$ cat config.mk
export PLATFORM = asap7
export DESIGN_NAME = osc_freq_monitor
export DESIGN_NICKNAME = d
export VERILOG_FILES = /design/src/rtl/osc_mon_pkg.sv /design/src/rtl/sync_edge_det.sv /design/src/rtl/osc_freq_monitor.sv
export SDC_FILE = /design/constraint.sdc
export NUM_CORES = 1
export LEC_CHECK = 0
export ABC_AREA = 0
export BUFFER_PORTS_ARGS = -buffer_cell BUFx2_ASAP7_75t_R
export CAP_MARGIN = 10
export CORE_UTILIZATION = 56
export CORNER = WC
export CTS_BUF_LIST = BUFx2_ASAP7_75t_R BUFx4_ASAP7_75t_R BUFx8_ASAP7_75t_R
export DETAILED_ROUTE_END_ITERATION = 12
export PLACE_DENSITY_LB_ADDON = 0.1
export SLEW_MARGIN = 20
export SYNTH_ARGS = -nofsm -noshare
export SYNTH_HDL_FRONTEND = slang
export SYNTH_HIERARCHICAL = 1
export SYNTH_MINIMUM_KEEP_SIZE = 0
export SYNTH_SLANG_ARGS = --single-unit
$ cat constraint.sdc
# times in ps, capacitances in fF
create_clock -name clk -period 434 [get_ports clk]
set_clock_uncertainty 20 [all_clocks]
set_input_delay 43.4 -clock clk [delete_from_list [all_inputs] [get_ports clk]]
set_output_delay 43.4 -clock clk [all_outputs]
set_load 10 [all_outputs]
$ cat src/rtl/osc_mon_pkg.sv
// osc_mon_pkg: shared types and constants for the oscillator frequency monitor.
// Latency: n/a (types, constants and an elaboration-time helper only).
// Backpressure: n/a.
// Contents: measurement FSM state, result verdict struct, default window/counter
// sizes, and the gate counter width helper.
package osc_mon_pkg;

  // Measurement sequence: wait for a request, count over the gate window,
  // then publish the result for one cycle.
  typedef enum logic [1:0] {
    IDLE    = 2'd0,
    MEASURE = 2'd1,
    EVAL    = 2'd2
  } state_t;

  // Range verdict; exactly one bit is set once a measurement has completed.
  typedef struct packed {
    logic in_range;
    logic too_low;
    logic too_high;
  } verdict_t;

  localparam int DEF_GATE_CYCLES = 27000;
  localparam int DEF_CNT_W       = 16;

  // ceil(log2(cycles)), never less than 1. The gate counter only has to hold
  // 0..cycles-1, so this is always wide enough.
  function automatic int gate_cnt_width(input int cycles);
    int w;
    w = 31;
    for (int i = 30; i >= 1; i--) begin
      if ((32'd1 << i) >= cycles) begin
        w = i;
      end
    end
    return w;
  endfunction

endpackage

$ cat src/rtl/sync_edge_det.sv
// sync_edge_det: two-flop synchronizer for an asynchronous level plus a registered rising-edge pulse.
// Latency: a 0->1 transition on d produces a one-cycle rise pulse 2-3 clk cycles later.
// Backpressure: none; free-running, one pulse per synchronized rising transition.
// Ports:
//   clk  - sampling clock
//   rst  - synchronous, active-high; clears every flop in the chain
//   d    - asynchronous input level
//   rise - one-cycle pulse per rising edge of d
module sync_edge_det (
  input  logic clk,
  input  logic rst,
  input  logic d,
  output logic rise
);

  logic meta;    // first stage, may go metastable; never used in logic
  logic sync;    // resolved level in the clk domain
  logic sync_q;  // previous resolved level, for edge detection

  always_ff @(posedge clk) begin
    if (rst) begin
      meta   <= 1'b0;
      sync   <= 1'b0;
      sync_q <= 1'b0;
      rise   <= 1'b0;
    end else begin
      meta   <= d;
      sync   <= meta;
      sync_q <= sync;
      rise   <= sync & ~sync_q;
    end
  end

endmodule

$ cat src/rtl/osc_freq_monitor.sv
// osc_freq_monitor: counts rising edges of an asynchronous monitored signal over a fixed clk gate window.
// Latency: done (with fresh results) pulses GATE_CYCLES+1 cycles after an accepted start.
// Backpressure: start is ignored while busy; no queuing, the running window is never restarted.
// Ports:
//   clk, rst          - system clock, synchronous active-high reset
//   mon_in            - monitored signal (asynchronous, toggle rate below clk/4)
//   start             - one-cycle request to begin a measurement
//   busy              - measurement in progress (MEASURE or EVAL)
//   done              - one-cycle pulse, results are valid in the same cycle
//   count             - saturating edge count of the last window
//   in_range/too_low/too_high - verdict of count against [MIN_COUNT, MAX_COUNT]
module osc_freq_monitor
  import osc_mon_pkg::*;
#(
  parameter int GATE_CYCLES = DEF_GATE_CYCLES,
  parameter int CNT_W       = DEF_CNT_W,
  parameter int MIN_COUNT   = 0,
  parameter int MAX_COUNT   = 65535
) (
  input  logic             clk,
  input  logic             rst,
  input  logic             mon_in,
  input  logic             start,
  output logic             busy,
  output logic             done,
  output logic [CNT_W-1:0] count,
  output logic             in_range,
  output logic             too_low,
  output logic             too_high
);

  localparam int               GW        = gate_cnt_width(GATE_CYCLES);
  localparam logic [GW-1:0]    GATE_LAST = GW'(GATE_CYCLES - 1);
  localparam logic [CNT_W-1:0] CNT_SAT   = {CNT_W{1'b1}};

  state_t           state;
  state_t           state_nxt;
  logic             rise;
  logic [GW-1:0]    gate_cnt;
  logic             gate_last;
  logic [CNT_W-1:0] edge_cnt;
  logic [CNT_W-1:0] edge_cnt_nxt;
  logic             cnt_clr;
  logic             cnt_run;
  logic             res_load;
  verdict_t         verdict_nxt;
  verdict_t         verdict_q;

  // Edge detection is free-running; the FSM decides which pulses count.
  sync_edge_det u_sync (
    .clk  (clk),
    .rst  (rst),
    .d    (mon_in),
    .rise (rise)
  );

  // ---------------------------------------------------------------- FSM
  always_ff @(posedge clk) begin
    if (rst) begin
      state <= IDLE;
    end else begin
      state <= state_nxt;
    end
  end

  // Gate counter runs 0..GATE_CYCLES-1 while in MEASURE, giving exactly
  // GATE_CYCLES counting cycles.
  assign gate_last = (gate_cnt == GATE_LAST);

  always_comb begin
    state_nxt = state;
    case (state)
      IDLE:    if (start)     state_nxt = MEASURE;
      MEASURE: if (gate_last) state_nxt = EVAL;
      EVAL:                   state_nxt = IDLE;
      default:                state_nxt = IDLE;
    endcase
  end

  always_comb begin
    busy     = 1'b0;
    done     = 1'b0;
    cnt_clr  = 1'b0;
    cnt_run  = 1'b0;
    res_load = 1'b0;
    case (state)
      IDLE: begin
        cnt_clr = 1'b1;
      end
      MEASURE: begin
        busy     = 1'b1;
        cnt_run  = 1'b1;
        // Results are captured on the last counting cycle so they are already
        // on the outputs during EVAL, alongside done.
        res_load = gate_last;
      end
      EVAL: begin
        busy = 1'b1;
        done = 1'b1;
      end
      default: begin
        cnt_clr = 1'b1;
      end
    endcase
  end

  // ---------------------------------------------------------------- counters
  always_ff @(posedge clk) begin
    if (rst || cnt_clr) begin
      gate_cnt <= '0;
    end else if (cnt_run) begin
      gate_cnt <= gate_cnt + GW'(1);
    end
  end

  // Saturating increment: a too-fast input pins the count at all-ones rather
  // than wrapping into a plausible-looking small value.
  assign edge_cnt_nxt = (rise && (edge_cnt != CNT_SAT)) ? edge_cnt + CNT_W'(1) : edge_cnt;

  always_ff @(posedge clk) begin
    if (rst || cnt_clr) begin
      edge_cnt <= '0;
    end else if (cnt_run) begin
      edge_cnt <= edge_cnt_nxt;
    end
  end

  // ---------------------------------------------------------------- results
  // Compare in signed 32-bit so MIN_COUNT=0 / MAX_COUNT=all-ones do not turn
  // into constant unsigned comparisons.
  always_comb begin
    verdict_nxt = '0;
    if (int'(edge_cnt_nxt) < MIN_COUNT) begin
      verdict_nxt.too_low = 1'b1;
    end else if (int'(edge_cnt_nxt) > MAX_COUNT) begin
      verdict_nxt.too_high = 1'b1;
    end else begin
      verdict_nxt.in_range = 1'b1;
    end
  end

  always_ff @(posedge clk) begin
    if (rst) begin
      count     <= '0;
      verdict_q <= '0;
    end else if (res_load) begin
      count     <= edge_cnt_nxt;
      verdict_q <= verdict_nxt;
    end
  end

  assign in_range = verdict_q.in_range;
  assign too_low  = verdict_q.too_low;
  assign too_high = verdict_q.too_high;

endmodule

==> flow_summary.json, run 1 <==
{
  "outcome": "finished with violations",
  "violations": "setup timing",
  "ys_seq_elements": 54,
  "antenna_left": 0,
  "switchingPower_mw": 0.0415,
  "setup_viol": 22,
  "cts_buffer_depth": 2,
  "initial_core_util_pct": 57.5,
  "placed_area_um2": 47.4,
  "cts.sinks": 54,
  "tightestPinTransition_ps": 98.1,
  "place_ws_ps": -11.1,
  "wl_m2_um": 289,
  "cts_tree": "done",
  "clock_latency_ps": 86,
  "reg2regPathDepth": 6,
  "synth_compound_area_share_pct": 11.6,
  "crit_path_end_kind": "flip-flop",
  "m4_length_um": 59,
  "yosys.area.top_type": "DFFHQNx1",
  "total_power_mw": 0.176,
  "hp-class": "in -> reg",
  "p_per_area_nw_per_um2": 3530,
  "crit_type": "reg -> reg",
  "num_io_pins": 25,
  "period_share_pct": 106,
  "synth.distinct_cells": 35,
  "grt_pass1_wl_um": 1220,
  "max_stage_delay_ps": 102,
  "slew_viol_final": 0,
  "worst_ir_drop_vdd_uv": 1180,
  "netlist_top_cells_area": "DFFHQNx1, OR3x1, AND3x1",
  "path_max_fanout": 6,
  "synthXorXnorAreaFrac_pct": 5.14,
  "utilization_pct": 70.1,
  "wl_m3_um": 377,
  "syn_area_um2": 40.8,
  "firstDrtPassIters": 4,
  "seqPwrFrac_pct": 66.2,
  "num_vias": 2979,
  "port_buffers": 22,
  "final-hold-violation-count": 0,
  "n_fill_cell": 392,
  "die_h_um": 10.5,
  "synth.top_cell.area_share_pct": 38.6,
  "seq_area_frac_synth_pct": 38.6,
  "synthSimpleGateAreaFrac_pct": 35.0,
  "leakage_nw": 699,
  "n_antenna_cell": 0,
  "gp_congestion": 0.562,
  "wl_um": 747,
  "syn_inst": 325,
  "setup.worst_path.start_class": "flip-flop",
  "path_clk_slew_ps": 72,
  "synth_comb_area_leader": "simple AND/OR/NAND/NOR gates",
  "clockRootBuffer": "BUFx2",
  "comb_power_share_pct": 6.5,
  "core-area_um2": 71.0,
  "first_global_vias": 2808,
  "synth_area_per_cell_um2": 0.126,
  "arrival_ps": 506,
  "synthAdderAreaFrac_pct": 0,
  "drc_errors": 0,
  "drv_cap": 0,
  "syn_to_final_growth_pct": 21.9,
  "fin_nets": 418,
  "crit_required_ps": 481,
  "top_layer": "M5",
  "min_period_ps": 459,
  "fin_area_um2": 49.7,
  "rsz0062_at_grt": "yes",
  "layout_commonest_cell": "BUFx2",
  "worstHoldPathCells": 4,
  "drt_iter0_markers": 66,
  "clkPwrFrac_pct": 27.3,
  "place_hpwl_um": 554,
  "drive_gt1_share_pct": 42.9,
  "layout_common_cells": "BUFx2, DFFHQNx1, INVx1, OR3x1, AND3x1",
  "ys.flop_type": "DFFHQNx1",
  "max_slew_margin_pct": 69.3,
  "global_route.overflow_total": 0,
  "hold_slack_ps": 9.32,
  "clock.fmax_mhz": 2180,
  "track_usage_pct": 8.39,
  "wire_per_inst_um": 1.57,
  "grt_max_degree": 16,
  "htreeDepth": 2,
  "row_count": 31,
  "layout_setup_ws_ps": -25.3,
  "swShare_pct": 23.6,
  "die_area_um2": 111,
  "p_int_mw": 0.134,
  "cpMaxStageDelayCell": "DFFHQNx1",
  "yosys_warnings": 33,
  "async_flop_share_pct": 0,
  "tritoncts.num_buffers": 5,
  "path_cells": "OR3x1 -> OR4x1 -> OR5x1 -> BUFx6f -> OR3x1 -> OAI21x1",
  "crit_top_cell": "OR3x1",
  "vias_per_cell": 6.25,
  "fp.dieW_um": 10.5
}
[cell type report]
type | count | area (µm²) | area share [%]
tap | 62 | 1.81 | 3.63
clock buffer | 7 | 0.510 | 1.03
sequential | 54 | 15.7 | 31.7
timing repair buffer | 104 | 8.06 | 16.2
inverter | 43 | 1.90 | 3.81
tie | 2 | 0.0875 | 0.176
clock inverter | 1 | 0.0729 | 0.147
multi-input combinational | 204 | 21.6 | 43.3
[final timing paths]
check	startpoint	to	slack, ps
worst max register to register	gate_cnt[0]	count[4]	-25
worst min-delay path	start	state[0]	9
worst max-delay path	gate_cnt[0]	count[4]	-25
worst min register to register	u_sync/meta	u_sync/sync	53
[routing by layer]
layer | global-route usage, % | vias up
M1 | - | 1269
M2 | 17.8 | 1566
M3 | 18.3 | 120
M4 | 2.12 | 24
M5 | 2.20 | 0
M6 | 0 | 0
M7 | 0 | -
[what timing repair did]
action | 4_1_cts | 5_1_grt
hold buffers | 5 | 1
cloned | 1 | 0
setup endpoints to repair | 28 | 31
endpoints found under the hold margin | 4 | 1
setup buffers | 6 | 4
gates resized for setup | 8 | 9
pin swaps | 13 | 13
[synthesized netlist by cell type (all sizes together), types with 10 or more instances]
library cell and instances:
DFFHQN 54, INV 43, OR3 28, AND3 26
BUF 23, NAND2 22, AND2 21, NOR2 12
OAI21 10, OR4 10, OR5 10, XNOR2 10
[critical path: cells and delay by family (launching register included)]
family / cells / cell delay, ps
AOI/OAI and AO/OA: 1 / 19
DFF: 1 / 102
and+or+nand+nor: 4 / 257
buffers and inverters: 1 / 41
[cell families after synthesis]
family,after synthesis
flip-flops,54
AND/OR/NAND/NOR,149
buffers and inverters,66
AO/OA/AOI/OAI,42
other,1
XOR/XNOR,13
[power groups by stage]
stage          Combinational, mW  Sequential (mW)  Clock [mW]
3_5_place_dp              0.0103            0.121           0
6_report                  0.0114            0.116      0.0479
3_3_place_gp              0.0102            0.121           0
4_1_cts                   0.0112            0.116      0.0489
5_1_grt                   0.0118            0.116      0.0516
2_1_floorplan            0.00771            0.121           0
[per-stage QoR]
stage / std cells / TNS [ps]
after floorplan: 326 / -688
after global placement: 452 / -91.7
after detailed placement: 452 / -97.4
after CTS: 472 / -198
after global routing: 477 / -463
final: 477 / -264
[flip-flops by register name (all words and copies together), names as in the netlist]
name and count:
in_range 1, edge_cnt 16, u_sync/meta 1, state 2, count 16, u_sync/sync_q 1, u_sync/rise 1, u_sync/sync 1
gate_cnt 15
No activity file was read; power rests on OpenSTA's default activity.
==> run 2: changes to the inputs <==
==> constraint.sdc (replaced) <==
# times in ps, capacitances in fF
create_clock -name clk -period 434 [get_ports clk]
set_clock_uncertainty 20 [all_clocks]
set_input_delay 43.4 -clock clk [delete_from_list [all_inputs] [get_ports clk]]
set_output_delay 43.4 -clock clk [all_outputs]
set_load 0.5 [all_outputs]
==> run 2 against run 1 <==
The run still ends with setup timing unresolved. Fmax increased by 2.7%. Global-route usage increased by 0.16 points. Clock power increased by 9.4%. Sequential share of layout area decreased by 0.074 points. Utilization increased by 0.16 points. Clock-buffer cell count decreased by 1. Register-to-register slack improved by 12 ps. Cell count decreased by 0.21%. Combinational power decreased by 17%. Worst setup slack improved by 12 ps. Sequential cell count unchanged. Largest cell class unchanged. Highest routed layer unchanged.
==> flow_summary.json, run 2 (same netlist as run 1, synthesis figures left out) <==
{
  "outcome": "finished with violations",
  "violations": "setup timing",
  "fin_area_um2": 49.9,
  "antenna_left": 0,
  "final-hold-violation-count": 0,
  "clockRootBuffer": "BUFx2",
  "drc_errors": 0,
  "m4_length_um": 55,
  "wl_m2_um": 281,
  "p_per_area_nw_per_um2": 3580,
  "firstDrtPassIters": 4,
  "setup_viol": 22,
  "first_global_vias": 2838,
  "die_area_um2": 111,
  "drv_cap": 0,
  "arrival_ps": 493,
  "path_max_fanout": 7,
  "swShare_pct": 23.0,
  "wl_um": 726,
  "htreeDepth": 2,
  "core-area_um2": 71.0,
  "fin_tns_setup_ps": -162,
  "switchingPower_mw": 0.0410,
  "setup.worst_path.start_class": "flip-flop",
  "path_cells": "OR3x1 -> OR4x1 -> OR5x1 -> BUFx6f -> AO221x1 -> AOI21x1",
  "track_usage_pct": 8.55,
  "drt_iter0_markers": 61,
  "worst_ir_drop_vdd_uv": 1630,
  "fp.dieW_um": 10.5,
  "num_vias": 3009,
  "slew_viol_final": 0,
  "period_share_pct": 103,
  "placed_area_um2": 47.3,
  "port_buffers": 22,
  "path_clk_slew_ps": 71,
  "gp_congestion": 0.563,
  "r2r_slack_ps": -13,
  "max_stage_delay_ps": 97,
  "layout_commonest_cell": "BUFx2",
  "p_int_mw": 0.137,
  "row_count": 31,
  "placed_cells": 450,
  "layout_common_cells": "BUFx2, DFFHQNx1, INVx1, OR3x1, AND3x1",
  "grt_max_degree": 17,
  "leakage_nw": 705,
  "tightestPinTransition_ps": 141,
  "die_h_um": 10.5,
  "r2r_end": "count[9]",
  "global_route.overflow_total": 0,
  "reg2regPathDepth": 6,
  "clock_latency_ps": 88,
  "reg_top3": "count (16), edge_cnt (16), gate_cnt (15)",
  "clkPwrFrac_pct": 29.4,
  "syn_to_final_growth_pct": 22.1,
  "min_period_ps": 447,
  "wl_m3_um": 374,
  "grt_pass1_wl_um": 1250,
  "crit_type": "reg -> reg",
  "comb_power_share_pct": 5.3,
  "n_antenna_cell": 0,
  "cts_buffer_depth": 2,
  "place_ws_ps": -13.4,
  "fin_nets": 417,
  "clock.fmax_mhz": 2240,
  "hp-class": "in -> reg",
  "max_slew_margin_pct": 55.9,
  "r2r_start": "gate_cnt[4]",
  "top_layer": "M5",
  "layout_setup_ws_ps": -13.1,
  "final_cells": 476,
  "cts.sinks": 54,
  "num_io_pins": 25,
  "cpMaxStageDelayCell": "DFFHQNx1",
  "tritoncts.num_buffers": 5,
  "endpoint": "count[9]",
  "initial_core_util_pct": 57.5,
  "crit_path_end_kind": "flip-flop",
  "rsz0062_at_grt": "yes",
  "place_hpwl_um": 550,
  "cts_tree": "done",
  "crit_required_ps": 480,
  "vias_per_cell": 6.32,
  "seqPwrFrac_pct": 65.3,
  "wire_per_inst_um": 1.53,
  "startpoint": "gate_cnt[4]",
  "drive_gt1_share_pct": 43.0
}
[run 2: cell count changes in the layout (fill, tap and decap cells not counted)]
cell and delta:
BUFx8 +1, AND2x2 -1, INVx3 -1, INVx4 +2, OR3x1 -1, BUFx3 -1
BUFx2 -2, OR3x2 +1, AND2x4 +1
[run 2: critical path: cells and delay by family (launching register included)]
family	cells	cell delay, ps
compound gates	2	68
simple gates	3	200
flops	1	97
buf+inv	1	41
[run 2: power groups by stage]
stage	combinational [mW]	clock (mW)	sequential [mW]
finish	0.00943	0.0524	0.116
global placement	0.00863	0	0.121
global route	0.00991	0.0569	0.117
detailed placement	0.00866	0	0.121
floorplan	0.00625	0	0.121
CTS	0.00944	0.0534	0.116
[run 2: final cells by class]
cell class | instances | area (µm²)
clock buffer | 6 | 0.539
tap | 62 | 1.81
inverter | 43 | 1.92
sequential | 54 | 15.7
timing repair buffer | 103 | 7.98
multi-input combinational | 204 | 21.6
tie | 2 | 0.0875
fill | 398 | 21.1
clock inverter | 2 | 0.146
[run 2: worst min path at each step]
stage,startpoint,end,slack [ps],cells past startpoint
after CTS,rst,u_sync/sync,4,4
after global routing,rst,u_sync/sync,0.7,4
after detailed placement,u_sync/meta,u_sync/sync,54,1
after global placement,u_sync/meta,u_sync/sync,55,1
final,rst,u_sync/sync,6,4
after floorplan,rst,u_sync/sync,16,1
[run 2: per-layer routing]
layer | track usage (%) | vias up
M1 | - | 1267
M2 | 19.0 | 1581
M3 | 18.1 | 145
M4 | 2.15 | 16
M5 | 2.01 | 0
M6 | 0 | 0
M7 | 0 | -
[run 2: metrics by stage]
step           total power, mW  utilization, %  hold WS, ps
2_1_floorplan            0.128               -         16.2
3_3_place_gp             0.130            66.7         54.5
3_5_place_dp             0.130            66.7         54.3
4_1_cts                  0.179            69.5         4.08
5_1_grt                  0.183            70.3        0.661
6_report                 0.178            70.3         6.49
[run 2: repair_timing]
| item | CTS | global route |
|---|---|---|
| hold buffers | 6 | 0 |
| endpoints found under the hold margin | 6 | 0 |
| pin swaps | 16 | 13 |
| gates resized for setup | 11 | 6 |
| setup buffers | 6 | 5 |
| endpoints found under the setup margin | 29 | 32 |
| cloned | 1 | 0 |
==> run 3: changes to the inputs <==
--- a/config.mk
+++ b/config.mk
@@ -6,7 +6,7 @@
 export NUM_CORES = 1
 export LEC_CHECK = 0
 export ABC_AREA = 0
-export BUFFER_PORTS_ARGS = -buffer_cell BUFx2_ASAP7_75t_R
+export BUFFER_PORTS_ARGS = -buffer_cell BUFx4_ASAP7_75t_R
 export CAP_MARGIN = 10
 export CORE_UTILIZATION = 56
 export CORNER = WC
==> run 3 against run 2 <==
The flow still finishes with violations (setup timing). Power down 0.33%. Global-route usage down 0.23 points. Cell area about the same. Worst setup slack worse by 5.5 ps. Sequential cell count unchanged. Die area unchanged. Sequential share of layout area about the same. Cell count down 2.3%. Hold slack worse by 0.95 ps. Critical path depth unchanged. First-iteration DRC count up 66%. Via count down 0.66%. Critical path type unchanged. Critical endpoint unchanged.
==> flow_summary.json, run 3 (same netlist as run 1, synthesis figures left out) <==
{
  "cts.sinks": 54,
  "n_fill_cell": 391,
  "placed_area_um2": 47.8,
  "clockRootBuffer": "BUFx2",
  "reg_top3": "count (16), edge_cnt (16), gate_cnt (15)",
  "core-area_um2": 71.0,
  "worst_ir_drop_vdd_uv": 1290,
  "fin_nets": 407,
  "setup_viol": 24,
  "path_clk_slew_ps": 71,
  "firstDrtPassIters": 4,
  "drive_gt1_share_pct": 41.2,
  "rsz0062_at_grt": "yes",
  "violations": "setup timing",
  "clock.fmax_mhz": 2210,
  "port_buffers": 22,
  "leakage_nw": 733,
  "die_h_um": 10.5,
  "setup.worst_path.start_class": "flip-flop",
  "antenna_left": 0,
  "fin_area_um2": 49.8,
  "path_max_fanout": 7,
  "crit_type": "reg -> reg",
  "cts_tree": "done",
  "m4_length_um": 46,
  "grt_max_degree": 16,
  "fp.dieW_um": 10.5,
  "period_share_pct": 104,
  "initial_core_util_pct": 57.5,
  "clock_latency_ps": 87,
  "gp_congestion": 0.578,
  "drt_iter0_markers": 101,
  "n_antenna_cell": 0,
  "reg2regPathDepth": 6,
  "layout_commonest_cell": "BUFx2",
  "wl_m3_um": 378,
  "track_usage_pct": 8.32,
  "crit_path_end_kind": "flip-flop",
  "die_area_um2": 111,
  "hp-class": "in -> reg",
  "drc_errors": 0,
  "place_hpwl_um": 557,
  "fin_tns_setup_ps": -231,
  "vias_per_cell": 6.43,
  "grt_pass1_wl_um": 1210,
  "wire_per_inst_um": 1.58,
  "utilization_pct": 70.2,
  "outcome": "finished with violations",
  "cts_buffer_depth": 2,
  "arrival_ps": 499,
  "first_global_vias": 2811,
  "num_io_pins": 25,
  "layout_common_cells": "BUFx2, DFFHQNx1, INVx1, OR3x1, AND3x1",
  "layout_setup_ws_ps": -18.6,
  "cpMaxStageDelayCell": "DFFHQNx1",
  "num_vias": 2989,
  "slew_viol_final": 0,
  "htreeDepth": 2,
  "final-hold-violation-count": 0,
  "max_slew_margin_pct": 66.0,
  "global_route.overflow_total": 0,
  "path_cells": "OR3x1 -> OR4x1 -> OR5x1 -> BUFx6f -> AO221x1 -> AOI21x1",
  "max_stage_delay_ps": 97,
  "tritoncts.num_buffers": 5,
  "p_per_area_nw_per_um2": 3570,
  "syn_to_final_growth_pct": 22.0,
  "total_power_mw": 0.178,
  "row_count": 31,
  "wl_m2_um": 291,
  "crit_required_ps": 480,
  "worstHoldPathCells": 4,
  "wl_um": 734,
  "min_period_ps": 453,
  "tightestPinTransition_ps": 109,
  "drv_cap": 0
}
## run 3: layout make-up
type | instances | area [µm²] | share of cell area, %
Clock inverter | 1 | 0.0729 | 0.146
Tie cell | 2 | 0.0875 | 0.176
Clock buffer | 6 | 0.539 | 1.08
Timing Repair Buffer | 93 | 8.09 | 16.2
Multi-Input combinational cell | 204 | 21.6 | 43.3
Tap cell | 62 | 1.81 | 3.63
Sequential cell | 54 | 15.7 | 31.6
Inverter | 43 | 1.90 | 3.80
## run 3: layer usage
metal / part of all wire [%] / GRT usage, % / vias up
M1: - / - / 1246
M2: 40 / 17.8 / 1624
M3: 51 / 17.7 / 100
M4: 6.3 / 2.41 / 19
M5: 2.3 / 2.20 / 0
M6: 0 / 0 / 0
M7: 0 / 0 / -
## run 3: repair_timing
action | 4_1_cts | 5_1_grt
hold buffers | 5 | 0
endpoints found under the hold margin | 8 | 0
setup endpoints to repair | 29 | 34
pin swaps | 16 | 8
resized for setup | 9 | 8
cloned | 1 | 0
setup buffers | 4 | 1
## run 3: worst paths after layout
check              start           to  slack (ps)
max          gate_cnt[5]     count[9]         -19
max reg2reg  gate_cnt[5]     count[9]         -19
min reg2reg  u_sync/meta  u_sync/sync          54
min                  rst     count[9]           6
## run 3: stage by stage
stage,std cells,worst slack (ps),hold WS [ps]
2_1_floorplan,326,-44.0,16.2
3_3_place_gp,447,-8.17,55.0
3_5_place_dp,447,-10.6,53.8
4_1_cts,464,-14.4,3.14
5_1_grt,465,-25.8,1.03
6_report,465,-18.6,5.54
## run 3: power breakdown
part,leakage [nW],internal (mW),switching (mW)
clock,9.08,0.0163,0.0346
combinational,587,0.00455,0.00531
sequential,136,0.116,0.000393
## run 3: critical path, delay by kind of cell (launching register included)
family | cells | cell delay (ps)
AOI/OAI and AO/OA | 2 | 68
and+or+nand+nor | 3 | 205
buffers and inverters | 1 | 42
DFF | 1 | 97
